## config.mk

```make
export PLATFORM = ihp-sg13g2
export DESIGN_NAME = shift_count_reg
export DESIGN_NICKNAME = d
export VERILOG_FILES = /design/src/rtl/shift_count_reg.sv
export SDC_FILE = /design/constraint.sdc
export NUM_CORES = 1
export LEC_CHECK = 0
export ABC_AREA = 1
export BUFFER_PORTS_ARGS = -buffer_cell sg13g2_buf_2
export CAP_MARGIN = 15
export CORE_ASPECT_RATIO = 1.25
export CORE_MARGIN = 20
export CORE_UTILIZATION = 32
export DETAILED_ROUTE_END_ITERATION = 8
export GPL_TIMING_DRIVEN = 0
export PLACE_DENSITY = 0.59
export SYNTH_ARGS = -nofsm -noshare
export SYNTH_HDL_FRONTEND = slang
export SYNTH_SLANG_ARGS = --single-unit
```

## constraint.sdc

```tcl
create_clock -name clock -period 1.9 [get_ports clock]
set_input_delay 0.38 -clock clock [delete_from_list [all_inputs] [get_ports clock]]
set_output_delay 0.38 -clock clock [all_outputs]
set_load 0.03 [all_outputs]
```

## src/rtl/shift_count_reg.sv

```systemverilog
// shift_count_reg: WIDTH-bit multi-mode register (hold, load, shift, rotate,
// increment, decrement) with synchronous clear/set and a registered wrap pulse.
// Priority per edge is clr > set > enable > hold. Reset is asynchronous.
module shift_count_reg #(
  parameter int                 WIDTH       = 8,
  parameter logic [WIDTH-1:0]   RESET_VALUE = '0,
  parameter logic [WIDTH-1:0]   SET_VALUE   = '1
) (
  input  logic             clock,
  input  logic             reset,
  input  logic             clr,
  input  logic             set,
  input  logic             enable,
  input  logic [2:0]       mode,
  input  logic [WIDTH-1:0] d,
  input  logic             ser_in_lsb,
  input  logic             ser_in_msb,
  output logic [WIDTH-1:0] q,
  output logic [WIDTH-1:0] qbar,
  output logic             ser_out_msb,
  output logic             ser_out_lsb,
  output logic             wrap
);

  // Operation encodings carried on the mode input.
  typedef enum logic [2:0] {
    MODE_HOLD = 3'b000,
    MODE_LOAD = 3'b001,
    MODE_SHL  = 3'b010,
    MODE_SHR  = 3'b011,
    MODE_ROL  = 3'b100,
    MODE_ROR  = 3'b101,
    MODE_INC  = 3'b110,
    MODE_DEC  = 3'b111
  } mode_e;

  mode_e            mode_sel;
  logic [WIDTH-1:0] q_reg;
  logic [WIDTH-1:0] q_next;
  logic             wrap_reg;
  logic             wrap_next;

  // Candidate next values for each bit-moving operation.
  logic [WIDTH-1:0] shl_val;
  logic [WIDTH-1:0] shr_val;
  logic [WIDTH-1:0] rol_val;
  logic [WIDTH-1:0] ror_val;
  logic [WIDTH-1:0] inc_val;
  logic [WIDTH-1:0] dec_val;

  // Counter boundary detection on the current value; these decide the wrap pulse.
  logic at_all_ones;
  logic at_zero;

  assign mode_sel    = mode_e'(mode);
  assign at_all_ones = &q_reg;
  assign at_zero     = ~|q_reg;
  assign inc_val     = q_reg + {{(WIDTH-1){1'b0}}, 1'b1};
  assign dec_val     = q_reg - {{(WIDTH-1){1'b0}}, 1'b1};

  // Per-bit wiring of shifts and rotates: end bits take the serial input
  // (shift) or the bit falling off the opposite end (rotate).
  genvar gi;
  generate
    for (gi = 0; gi < WIDTH; gi++) begin : g_bits
      if (gi == 0) begin : g_lsb
        assign shl_val[gi] = ser_in_lsb;
        assign rol_val[gi] = q_reg[WIDTH-1];
      end else begin : g_lsb_n
        assign shl_val[gi] = q_reg[gi-1];
        assign rol_val[gi] = q_reg[gi-1];
      end
      if (gi == WIDTH-1) begin : g_msb
        assign shr_val[gi] = ser_in_msb;
        assign ror_val[gi] = q_reg[0];
      end else begin : g_msb_n
        assign shr_val[gi] = q_reg[gi+1];
        assign ror_val[gi] = q_reg[gi+1];
      end
    end
  endgenerate

  // Next-state selection: clr beats set beats enable; wrap only on a counter rollover.
  always_comb begin
    q_next    = q_reg;
    wrap_next = 1'b0;
    if (clr) begin
      q_next = '0;
    end else if (set) begin
      q_next = SET_VALUE;
    end else if (enable) begin
      case (mode_sel)
        MODE_HOLD: q_next = q_reg;
        MODE_LOAD: q_next = d;
        MODE_SHL:  q_next = shl_val;
        MODE_SHR:  q_next = shr_val;
        MODE_ROL:  q_next = rol_val;
        MODE_ROR:  q_next = ror_val;
        MODE_INC: begin
          q_next    = inc_val;
          wrap_next = at_all_ones;
        end
        MODE_DEC: begin
          q_next    = dec_val;
          wrap_next = at_zero;
        end
        default:   q_next = q_reg;
      endcase
    end
  end

  // State register; reset aborts any operation in flight and kills wrap.
  always_ff @(posedge clock or posedge reset) begin
    if (reset) begin
      q_reg    <= RESET_VALUE;
      wrap_reg <= 1'b0;
    end else begin
      q_reg    <= q_next;
      wrap_reg <= wrap_next;
    end
  end

  // Derived outputs follow q combinationally so they are never stale.
  assign q           = q_reg;
  assign qbar        = ~q_reg;
  assign ser_out_msb = q_reg[WIDTH-1];
  assign ser_out_lsb = q_reg[0];
  assign wrap        = wrap_reg;

endmodule
```

# Word level (Yosys, flattened, before mapping)
# Index checks and enable logic that the tools add are counted.
word_totals:
  ff_bits: 9
  output_inout_bits: 19
classes:
  n_addsub: 2
  eq_ne: 8
  muxes: 8
  bitwise: 1
  n_reduce_logical: 6
ops:
  columns: ["op", "count"]
  rows:
  - ["8-bit case mux with 7 select lines", 1]
  - ["8-bit two-way mux", 3]
  - ["3-bit equality test, second input constant", 4]
  - ["8-bit by 1-bit adder with 8-bit output, second input constant", 1]
  - ["8-bit inverter", 1]
  - ["8-bit AND reduction", 1]
  - ["8-bit OR reduction", 1]
  - ["8-bit by 1-bit subtractor with 8-bit output, second input constant", 1]
  - ["3-bit by 2-bit equality test with 1-bit output, second input constant", 2]
  - ["3-bit by 1-bit equality test with 1-bit output, second input constant", 1]
  - ["3-bit zero test", 1]
  - ["1-bit two-way mux", 3]
  - ["3-bit != test, second input constant", 1]
  - ["3-bit nonzero test", 1]
  - ["1-bit case mux with 2 select lines", 1]
  - ["2-bit AND reduction", 1]
  - ["1-bit zero test", 1]

# Longest topological paths before layout
# Gate-level depths: netlist of the first run.
depth:
  ltp_word: 6
  ltp_mapped: 14
  ltp_nobuf: 14

# Worst setup path after synthesis of the first run
# OpenSTA, ideal clock, no wires.
synth_timing:
  path_kind: "input port to flip-flop"
  startpoint: "input mode[0]"
  endpoint: "register q_reg[7], in the netlist q[7]"
  setup_time_ns: 0.120
  t_arrival_ns: 1.342
  required_time_ns: 1.780
  slack_ns: 0.439
  cell_stages: 12
  path_buffers: 1
  cell_sequence: "buf_2 > nor2_2 > xnor2_1 > nand2_2 > nor2_2 > nand4_1 > nand2_1 > nand2_1 > nand3_1 > nand2_1 > nand2_1 > nand2_1"
synth_via:
  elab_chain_cells: 5
synth_lines:
  columns: ["item", "line", "source"]
  rows:
  - ["start: declaration", "14", "input logic [2:0] mode,"]
  - ["3-bit by 1-bit equality test with 1-bit output (tied with other cells)", "92", "case (mode_sel)"]
  - ["8-bit case mux with 7 select lines", "92", null]
  - ["8-bit two-way mux", "91", "end else if (enable) begin"]
  - ["8-bit two-way mux", "89", "end else if (set) begin"]
  - ["8-bit two-way mux", "87", "if (clr) begin"]
  - ["end signal: assignment", "118", "q_reg <= q_next;"]
  - ["end: declaration", "38", "logic [WIDTH-1:0] q_reg;"]
# Several ways; a longest one is shown, not always the timed one. The select of a mux whose other input is x is not followed.
# A chain may end at the register's enable or synchronous reset.

# Worst setup path after layout of the first run
layout_timing:
  startpoint: "input mode[2]"
  endpoint: "register q_reg[7], in the netlist q[7]"
# The elaborated chain is that of the path after synthesis.

==> impl_metrics.env, run 1 <==
export IMPL_start_util=0.3433
export IMPL_holdPathEnd="q[6]"
export IMPL_drc_errors=0
export IMPL_critPathLaunchType="input pin"
export IMPL_top_usage_layer="Metal2"
export IMPL_viasPerCell=5.812
export IMPL_synth_top_area_frac=0.2642
export IMPL_fin_nets=210
export IMPL_die_h_um=120.8
export IMPL_seq_area_um2=440.9
export IMPL_worstReg2RegStart="q[1]"
export IMPL_taps=0
export IMPL_synth_distinct_cells=21
export IMPL_cap_violations=0
export IMPL_drive_gt1_frac=0.2356
export IMPL_clockRootBuffer="buf_4"
export IMPL_grtUsagemetal3=0.07405
export IMPL_postCtsSetupBuffers=0
export IMPL_overflow=0
export IMPL_gp_congestion=0.5525
export IMPL_finalHoldViolCount=0
export IMPL_final_common_cell="nand2_1"
export IMPL_grt_pass1_vias=1126
export IMPL_stdcell_count=191
export IMPL_maxSlewHeadroom=0.7939
export IMPL_synth_area_um2=1669
export IMPL_diodes=0
export IMPL_layout_common_cells="41 x nand2_1, 35 x buf_2, 19 x inv_1"
export IMPL_ys_warnings_count=1
export IMPL_die_area_um2=12630
export IMPL_placed_area_um2=1992
export IMPL_slew_viol_final=0
export IMPL_ys_ff_latch=9
export IMPL_die_w_um=104.6
export IMPL_min_period_ns=1.566
export IMPL_syn_avg_cell_area_um2=11.05
export IMPL_vias=1110
export IMPL_stdcell_area_um2=2041
export IMPL_grt_pass1_wl_um=7156
export IMPL_grt_use_metal2=0.1414
export IMPL_io_pins=37
export IMPL_antenna_left=0
export IMPL_synthesis_nets=169
export IMPL_largest_reg_flops=8
export IMPL_cp_max_fo=7
export IMPL_outcome="finished, final reports clean"
export IMPL_wirelength_um=4642
export IMPL_metal4_usage=0.001997
export IMPL_synth_area_leaders="dfrbpq_1 26%, nand2_1 18%, o21ai_1 7.6%"
export IMPL_wl_per_cell_um=24.30
export IMPL_peakVddDrop_mv=2.726
export IMPL_rsz0062_at_grt="false"
export IMPL_syn_inst=151
export IMPL_place_inst=187
export IMPL_grt_max_degree=9
export IMPL_crit_arrival_ns=1.62
export IMPL_ctsResizeCount=0
export IMPL_antenna_found_initial=0
export IMPL_setup_viol=0
export IMPL_cts_inserted_buffers=3
export IMPL_regToRegSetupSlack_ns=0.55
export IMPL_power_density_nw_per_um2=313.9
export IMPL_yosysTopAreaCell="dfrbpq_1"
export IMPL_post_dp_hpwl_um=3846
export IMPL_holdCritStartpoint="q[6]"
export IMPL_design_core_area_um2=4863
export IMPL_totalNegativeSetupSlack_ns=0
export IMPL_worst_pin_slew_ns=0.5167
export IMPL_clkLatencyLatePin_ns=0.16
export IMPL_cts_sinks=9
export IMPL_drv_fanout=0
export IMPL_grt_use_total=0.05182
export IMPL_areaGrowthSynthToFinish_pct=22.28
export IMPL_critical_path_class="input pin to flop"
export IMPL_post_route_util=0.4198
export IMPL_io_buffer_count=34
export IMPL_end_kind="flop"
export IMPL_fin_worst_skew_ns=0.0001770
export IMPL_p_leak_nw=176.2
export IMPL_ff2ff_path_depth=12
export IMPL_cts_tree="done"
export IMPL_fmax_mhz=638.5
export IMPL_required_ns=1.95
export IMPL_rows=20
export IMPL_finalCritPeriodShare=0.8244
export IMPL_drtIter0Drc=64
export IMPL_clk_path_buf_depth=2
export IMPL_drt_pass1_iterations=4
export IMPL_htreeDepth=1
export IMPL_cts_hold_buf=0
export IMPL_multiInputGateArea_um2=1100
export IMPL_hold_path_class="flop to flop"
export IMPL_nFillCells=351
export IMPL_clkTransAtPathRegs_ns=0.04
export IMPL_r2r_end="q[6]"
export IMPL_yosysSeqAreaShare=0.2642
export IMPL_holdPathStages=2
==> metal layers <==
metal   up-vias  wire [um]
Metal5        -          0
Metal3       32       1898
Metal1      596          -
Metal2      482       2545
Metal4        0        198
==> how the worst max path moves through the flow <==
| stage | start | end | slack [ns] | cells past startpoint |
|---|---|---|---|---|
| floorplan | mode[0] | q[7] | 0.44 | 12 |
| global placement | mode[2] | q[7] | 0.19 | 12 |
| detailed placement | mode[2] | q[7] | 0.18 | 12 |
| CTS | mode[2] | q[7] | 0.34 | 12 |
| global route | mode[2] | q[7] | 0.20 | 13 |
| finish | mode[2] | q[7] | 0.33 | 12 |
==> critical path, stage by stage <==
cell and delay (ns):
buf_2 0.08, nand2_2 0.09, nor2_2 0.19, xnor2_1 0.22
nand2_2 0.10, nor2_2 0.07, nand4_1 0.15, nand3_1 0.08
nand3_1 0.12, nand2_1 0.06, nand2_1 0.05, nand2_1 0.04
==> cell usage after synthesis, drive strengths merged <==
master and instances:
nor2 12, a22oi 4, nand3b 3, nor3 5, a21oi 8, dfrbpq 9
nor4 3, o21ai 14, nand3 13, buf 4, inv 18, nand4 3
nor2b 1, a221oi 1, xor2 2, xnor2 7, nand2 44
==> logic make-up (layout without fill, tap and decap cells) <==
kind of cell    Yosys count  after routing  synth area share
xor+xnor                  9              9           0.07827
buf+inv                  22             62           0.07718
simple gates             84             84            0.4261
compound gates           27             27            0.1543
flops                     9              9            0.2642
==> layout make-up <==
cell class / instances / area share
inverters: 18 / 0.04800
plain buffers: 4 / 0.01511
clock buffers: 3 / 0.02133
repair buffers: 36 / 0.1582
flip-flops and latches: 9 / 0.2160
multi-input cells: 120 / 0.5387
clock inverters: 1 / 0.002667
==> stage by stage <==
step / setup slack [ns] / hold slack [ns] / total power, mW
after CTS: 0.3406 / 0.3628 / 0.6464
after detailed placement: 0.1788 / 0.3608 / 0.5469
after floorplan: 0.4387 / 0.3867 / 0.4624
final: 0.3337 / 0.3638 / 0.6408
after global routing: 0.2031 / 0.3871 / 0.6785
after global placement: 0.1917 / 0.3477 / 0.5420
==> where the power goes <==
| part | total, mW | switching [mW] | internal [mW] |
|---|---|---|---|
| Combinational | 0.240 | 0.153 | 0.0869 |
| Clock | 0.0991 | 0.0396 | 0.0593 |
| Sequential | 0.302 | 0.0232 | 0.279 |
Note: power is estimated with default switching activity, not from simulation.
==> inputs of run 2 (changes only) <==
ABC_AREA = 0   (was 1)
PLACE_DENSITY = 0.58   (was 0.59)
clock period = 1.6 ns   (was 1.9 ns; I/O delays follow)
==> run 2 against run 1 <==
Clock skew up 0.0042 ns. Combinational power up 33%. Clock power up 23%. Core utilization up 1.4 points. First-iteration DRC count up 66%. Via count up 14%. Highest routed layer unchanged.
==> impl_metrics.env, run 2 <==
export IMPL_top_usage_layer="Metal2"
export IMPL_r2r_end="q[4]"
export IMPL_largest_reg_flops=8
export IMPL_rsz0062_at_grt="false"
export IMPL_die_area_um2=13580
export IMPL_worstReg2RegStart="q[0]"
export IMPL_clk_path_buf_depth=2
export IMPL_crit_chain="buf_2 > buf_2 > buf_1 > buf_16 > buf_1 > nand3_1 > a22oi_1 > nor2b_1 > o21ai_1"
export IMPL_crit_arrival_ns=1.45
export IMPL_cts_tree="done"
export IMPL_fmax_mhz=703.5
export IMPL_totalNegativeSetupSlack_ns=0
export IMPL_design_core_area_um2=5411
export IMPL_antenna_left=0
export IMPL_areaGrowthSynthToFinish_pct=25.85
export IMPL_finalCritPeriodShare=0.8884
export IMPL_power_density_nw_per_um2=334.3
export IMPL_htreeDepth=1
export IMPL_grt_pass1_wl_um=8308
export IMPL_wirelength_um=5201
export IMPL_finalHoldViolCount=0
export IMPL_ys_ff_latch=9
export IMPL_post_dp_hpwl_um=4383
export IMPL_drtIter0Drc=106
export IMPL_clockRootBuffer="buf_4"
export IMPL_synthesis_nets=169
export IMPL_maxSlewHeadroom=0.8792
export IMPL_critPathSlowestCell="buf_1"
export IMPL_postCtsSetupBuffers=0
export IMPL_synthSimpleGateAreaFrac=0.3451
export IMPL_cts_sinks=9
export IMPL_cap_violations=0
export IMPL_io_buffer_count=35
export IMPL_nFillCells=384
export IMPL_fin_nets=225
export IMPL_synth_top_area_frac=0.2362
export IMPL_ys_warnings_count=1
export IMPL_grtUsagemetal3=0.07992
export IMPL_grt_max_degree=9
export IMPL_power_switching_uw=259.1
export IMPL_wl_per_cell_um=25.25
export IMPL_metal4_usage=0
export IMPL_cts_inserted_buffers=3
export IMPL_intPower_uw=526.1
export IMPL_slew_viol_final=0
export IMPL_fin_worst_skew_ns=0.004346
export IMPL_synth_comb_area_leader="simple AND/OR/NAND/NOR gates"
export IMPL_io_pins=37
export IMPL_syn_inst=151
export IMPL_taps=0
export IMPL_worst_pin_slew_ns=0.3030
export IMPL_grt_pass1_vias=1316
export IMPL_grt_use_total=0.05327
export IMPL_holdPathStages=3
export IMPL_critical_path_class="input pin to flop"
export IMPL_regToRegSetupSlack_ns=0.33
export IMPL_cts_hold_buf=0
export IMPL_clkTransAtPathRegs_ns=0.04
export IMPL_grt_use_metal2=0.1420
export IMPL_clkPwrFrac=0.155
export IMPL_synth_common_cells="15 x nand3_1, 13 x inv_1, 13 x o21ai_1"
export IMPL_yosysMostFrequentCell="nand3_1"
export IMPL_pwr_share_comb=0.406
export IMPL_die_w_um=108.3
export IMPL_drt_pass1_iterations=4
export IMPL_synth_area_mux_share=0.03888
export IMPL_yosysTopAreaCell="dfrbpq_1"
export IMPL_layout_common_cells="39 x buf_2, 21 x buf_1, 15 x nand3_1"
export IMPL_synth_main_ff_cell="dfrbpq_1"
export IMPL_wl_metal3_um=2234
export IMPL_peakVddDrop_mv=0.9934
export IMPL_pwr_share_seq=0.438
export IMPL_viasPerCell=6.165
export IMPL_syn_avg_cell_area_um2=12.36
export IMPL_yosysSeqAreaShare=0.2362
export IMPL_drv_fanout=0
export IMPL_diodes=0
export IMPL_holdCritStartpoint="enable"
export IMPL_wl_metal2_um=2700
export IMPL_gp_congestion=0.5275
export IMPL_route_metal4_wl_um=266
export IMPL_clkLatencyLatePin_ns=0.17
export IMPL_antenna_found_initial=0
export IMPL_required_ns=1.63
export IMPL_final_common_cell="buf_2"
export IMPL_p_leak_nw=195.5
export IMPL_ctsResizeCount=0
export IMPL_cp_max_fo=8
export IMPL_outcome="finished, final reports clean"
export IMPL_drc_errors=0
export IMPL_post_route_util=0.4343
export IMPL_synth_area_leaders="dfrbpq_1 24%, nand3_1 7.3%, a22oi_1 6.4%"
export IMPL_min_period_ns=1.421
export IMPL_drive_gt1_frac=0.2330
export IMPL_synth_compound_area_share=0.2311
export IMPL_slowest_delay_ns=0.22
export IMPL_synth_area_um2=1867
export IMPL_overflow=0
export IMPL_rows=21
export IMPL_end_kind="flop"
export IMPL_ff2ff_path_depth=7
export IMPL_hold_path_class="input pin to flop"
export IMPL_synthXorXnorAreaFrac=0.01555
export IMPL_critPathLaunchType="input pin"
export IMPL_vias=1270
export IMPL_synth_distinct_cells=29
export IMPL_holdPathEnd="wrap"
export IMPL_start_util=0.3451
export IMPL_die_h_um=125.4
export IMPL_switching_share=0.3298
export IMPL_setup_viol=0
==> run 2: cell types whose count changed after synthesis, moves of 4 or more <==
cell | before | now
nand2_1 | 41 | 11
a22oi_1 | 4 | 11
xnor2_1 | 7 | 0
and2_1 | 0 | 5
inv_1 | 18 | 13
or3_1 | 0 | 5
mux2_1 | 0 | 4
nor3_1 | 4 | 8
==> run 2: layout make-up <==
cell class                 instances  area, um2  area share
inverter                          13      70.76     0.03012
clock buffer                       3      43.55     0.01853
timing repair buffer              51      433.6      0.1846
multi-input combinational        117       1178      0.5012
clock inverter                     1      5.443    0.002317
buffer                            12      177.8     0.07568
sequential                         9      440.9      0.1876
==> run 2: per-layer routing <==
layer   share of wire  vias up
Metal5              0        -
Metal4          0.051        0
Metal3           0.43       34
Metal2           0.52      581
Metal1              -      655
==> run 2: stage by stage <==
step	hold slack, ns	area, um2	cells	setup WS, ns	power, mW
after global placement	0.4153	2185	186	0.2665	0.6476
after CTS	0.3117	2350	206	0.1847	0.7926
final	0.3150	2350	206	0.1785	0.7854
after detailed placement	0.3451	2301	202	0.01180	0.6691
after global routing	0.3147	2350	206	0.06480	0.8300
after floorplan	0.4068	1867	151	0.5012	0.5498
==> run 2: worst max-delay path: cells and delay by family <==
family          cells  cell delay, ns
compound gates      2            0.22
simple gates        2            0.23
buf+inv             5            0.69
==> run 2: how the worst max path moves through the flow <==
stage | cells after the start | to | slack [ns] | start
after floorplan | 6 | q[4] | 0.50 | mode[1]
after global placement | 7 | q[0] | 0.27 | mode[2]
after detailed placement | 9 | wrap | 0.01 | mode[0]
after CTS | 9 | q[2] | 0.18 | mode[0]
after global routing | 9 | q[2] | 0.06 | mode[0]
final | 9 | q[2] | 0.18 | mode[0]
==> run 2: cell families (layout without fill, tap and decap cells) <==
group | after synthesis | after routing
flops | 9 | 9
compound gates | 41 | 41
xor+xnor | 2 | 2
simple gates | 70 | 70
mux | 4 | 4
buf+inv | 25 | 80
==> run 2: power groups by stage <==
stage | Combinational, mW | Clock, mW | Sequential, mW
floorplan | 0.172 | 0 | 0.378
global route | 0.349 | 0.134 | 0.347
detailed placement | 0.321 | 0 | 0.348
finish | 0.319 | 0.122 | 0.344
CTS | 0.322 | 0.126 | 0.344
global placement | 0.285 | 0 | 0.363
==> inputs of run 3 (changes only) <==
BUFFER_PORTS_ARGS = -buffer_cell sg13g2_buf_1   (was -buffer_cell sg13g2_buf_2)
==> run 3 against run 2 <==
Critical path depth stayed put. Highest routed layer is now Metal5. Combinational power fell by 6%. Worst hold slack improved by 0.013 ns. Flip-flop and latch count stayed put.
==> impl_metrics.env, run 3 (synthesis results as in run 2) <==
export IMPL_outcome="finished, final reports clean"
export IMPL_die_w_um=108.3
export IMPL_ctsResizeCount=0
export IMPL_overflow=0
export IMPL_drive_gt1_frac=0.06311
export IMPL_stdcell_count=206
export IMPL_grt_pass1_vias=1285
export IMPL_htreeDepth=1
export IMPL_postCtsSetupBuffers=0
export IMPL_start_util=0.3451
export IMPL_nFillCells=372
export IMPL_drc_errors=0
export IMPL_finalHoldViolCount=0
export IMPL_place_inst=202
export IMPL_setup_viol=0
export IMPL_clockRootBuffer="buf_4"
export IMPL_antenna_left=0
export IMPL_crit_arrival_ns=1.47
export IMPL_peakVddDrop_mv=1.174
export IMPL_drv_fanout=0
export IMPL_totalNegativeSetupSlack_ns=0
export IMPL_cp_top_family="buffers and inverters"
export IMPL_clkLatencyLatePin_ns=0.17
export IMPL_crit_cells=9
export IMPL_rows=21
export IMPL_crit_chain="buf_1 > buf_2 > buf_1 > buf_16 > buf_1 > nand3_1 > nor3_1 > a21oi_1 > nor3_1"
export IMPL_required_ns=1.64
export IMPL_finalCritPeriodShare=0.8943
export IMPL_final_common_cell="buf_1"
export IMPL_maxSlewHeadroom=0.8689
export IMPL_crit_buf_inv=5
export IMPL_slowest_delay_ns=0.20
export IMPL_fin_worst_skew_ns=0.001660
export IMPL_cap_violations=0
export IMPL_drtIter0Drc=63
export IMPL_hold_path_class="input pin to flop"
export IMPL_grt_max_degree=9
export IMPL_taps=0
export IMPL_stdcell_area_um2=2286
export IMPL_critPathLaunchType="input pin"
export IMPL_io_pins=37
export IMPL_critical_path_class="input pin to flop"
export IMPL_grt_use_total=0.05100
export IMPL_cts_sinks=9
export IMPL_slew_viol_final=0
export IMPL_cts_hold_buf=0
export IMPL_fin_nets=225
export IMPL_p_leak_nw=200.1
export IMPL_ff2ff_path_depth=7
export IMPL_clk_path_buf_depth=2
export IMPL_grt_pass1_wl_um=7927
export IMPL_design_core_area_um2=5411
export IMPL_holdPathStages=3
export IMPL_clkTransAtPathRegs_ns=0.04
export IMPL_worst_pin_slew_ns=0.3286
export IMPL_layout_common_cells="56 x buf_1, 15 x nand3_1, 14 x inv_1"
export IMPL_die_h_um=125.4
export IMPL_power_density_nw_per_um2=335.8
export IMPL_largest_reg_flops=8
export IMPL_fmax_mhz=698.9
export IMPL_path_common_cell="buf_1"
export IMPL_gp_congestion=0.5281
export IMPL_post_dp_hpwl_um=4231
export IMPL_vias=1251
export IMPL_wl_per_cell_um=24.27
export IMPL_areaGrowthSynthToFinish_pct=22.45
export IMPL_placed_area_um2=2237
export IMPL_wirelength_um=4999
export IMPL_min_period_ns=1.431
export IMPL_cp_max_fo=8
export IMPL_rsz0062_at_grt="false"
export IMPL_diodes=0
export IMPL_antenna_found_initial=0
export IMPL_viasPerCell=6.073
export IMPL_drt_pass1_iterations=4
export IMPL_die_area_um2=13580
export IMPL_io_buffer_count=35
export IMPL_critPathSlowestCell="buf_1"
export IMPL_cts_inserted_buffers=3
export IMPL_end_kind="flop"
export IMPL_cts_tree="done"
-- run 3: per-layer routing --
layer   vias to the layer above  global-route usage  routed length (um)
Metal1                      660                   -                   -
Metal2                      561              0.1359                2682
Metal3                       28             0.07654                2173
Metal4                        2                   0                 140
Metal5                        -                   0                   3
-- run 3: area by class of cell --
cell class | count | area, um2 | area share
Inverter | 13 | 70.76 | 0.03095
Buffer | 12 | 177.8 | 0.07778
Multi-Input combinational cell | 117 | 1178 | 0.5151
Timing Repair Buffer | 51 | 370.1 | 0.1619
Clock inverter | 1 | 5.443 | 0.002381
Sequential cell | 9 | 440.9 | 0.1929
Clock buffer | 3 | 43.55 | 0.01905
-- run 3: final timing paths --
check | to | from | slack (ns)
hold / removal | wrap | enable | 0.33
setup / recovery | wrap | mode[0] | 0.17
min in group asynchronous | q[4] | reset | 0.36
setup reg to reg | q[4] | q[0] | 0.33
hold reg to reg | q[7] | q[7] | 0.36
max in group asynchronous | q[2] | reset | 0.94
-- run 3: worst reg2reg max path, stage by stage, from the launching register on --
cell and delay, ns:
dfrbpq_1 0.21, buf_2 0.09, buf_1 0.17, nand3_1 0.20, nor3_1 0.17, or2_1 0.12
a221oi_1 0.08, o21ai_1 0.10
-- run 3: where the power goes --
group	internal, mW	switching, mW
clock	0.0706	0.0527
combinational	0.107	0.194
sequential	0.333	0.0102
total	0.511	0.257
-- run 3: through the flow --
step | hold slack (ns) | setup slack (ns) | power [mW] | util
2_1_floorplan | 0.4068 | 0.5012 | 0.5498 | -
3_3_place_gp | 0.4128 | 0.2419 | 0.6311 | 0.3920
3_5_place_dp | 0.3446 | 0.01258 | 0.6504 | 0.4135
4_1_cts | 0.3208 | 0.1883 | 0.7723 | 0.4225
5_1_grt | 0.3548 | 0.09008 | 0.8075 | 0.4225
6_report | 0.3277 | 0.1691 | 0.7677 | 0.4225
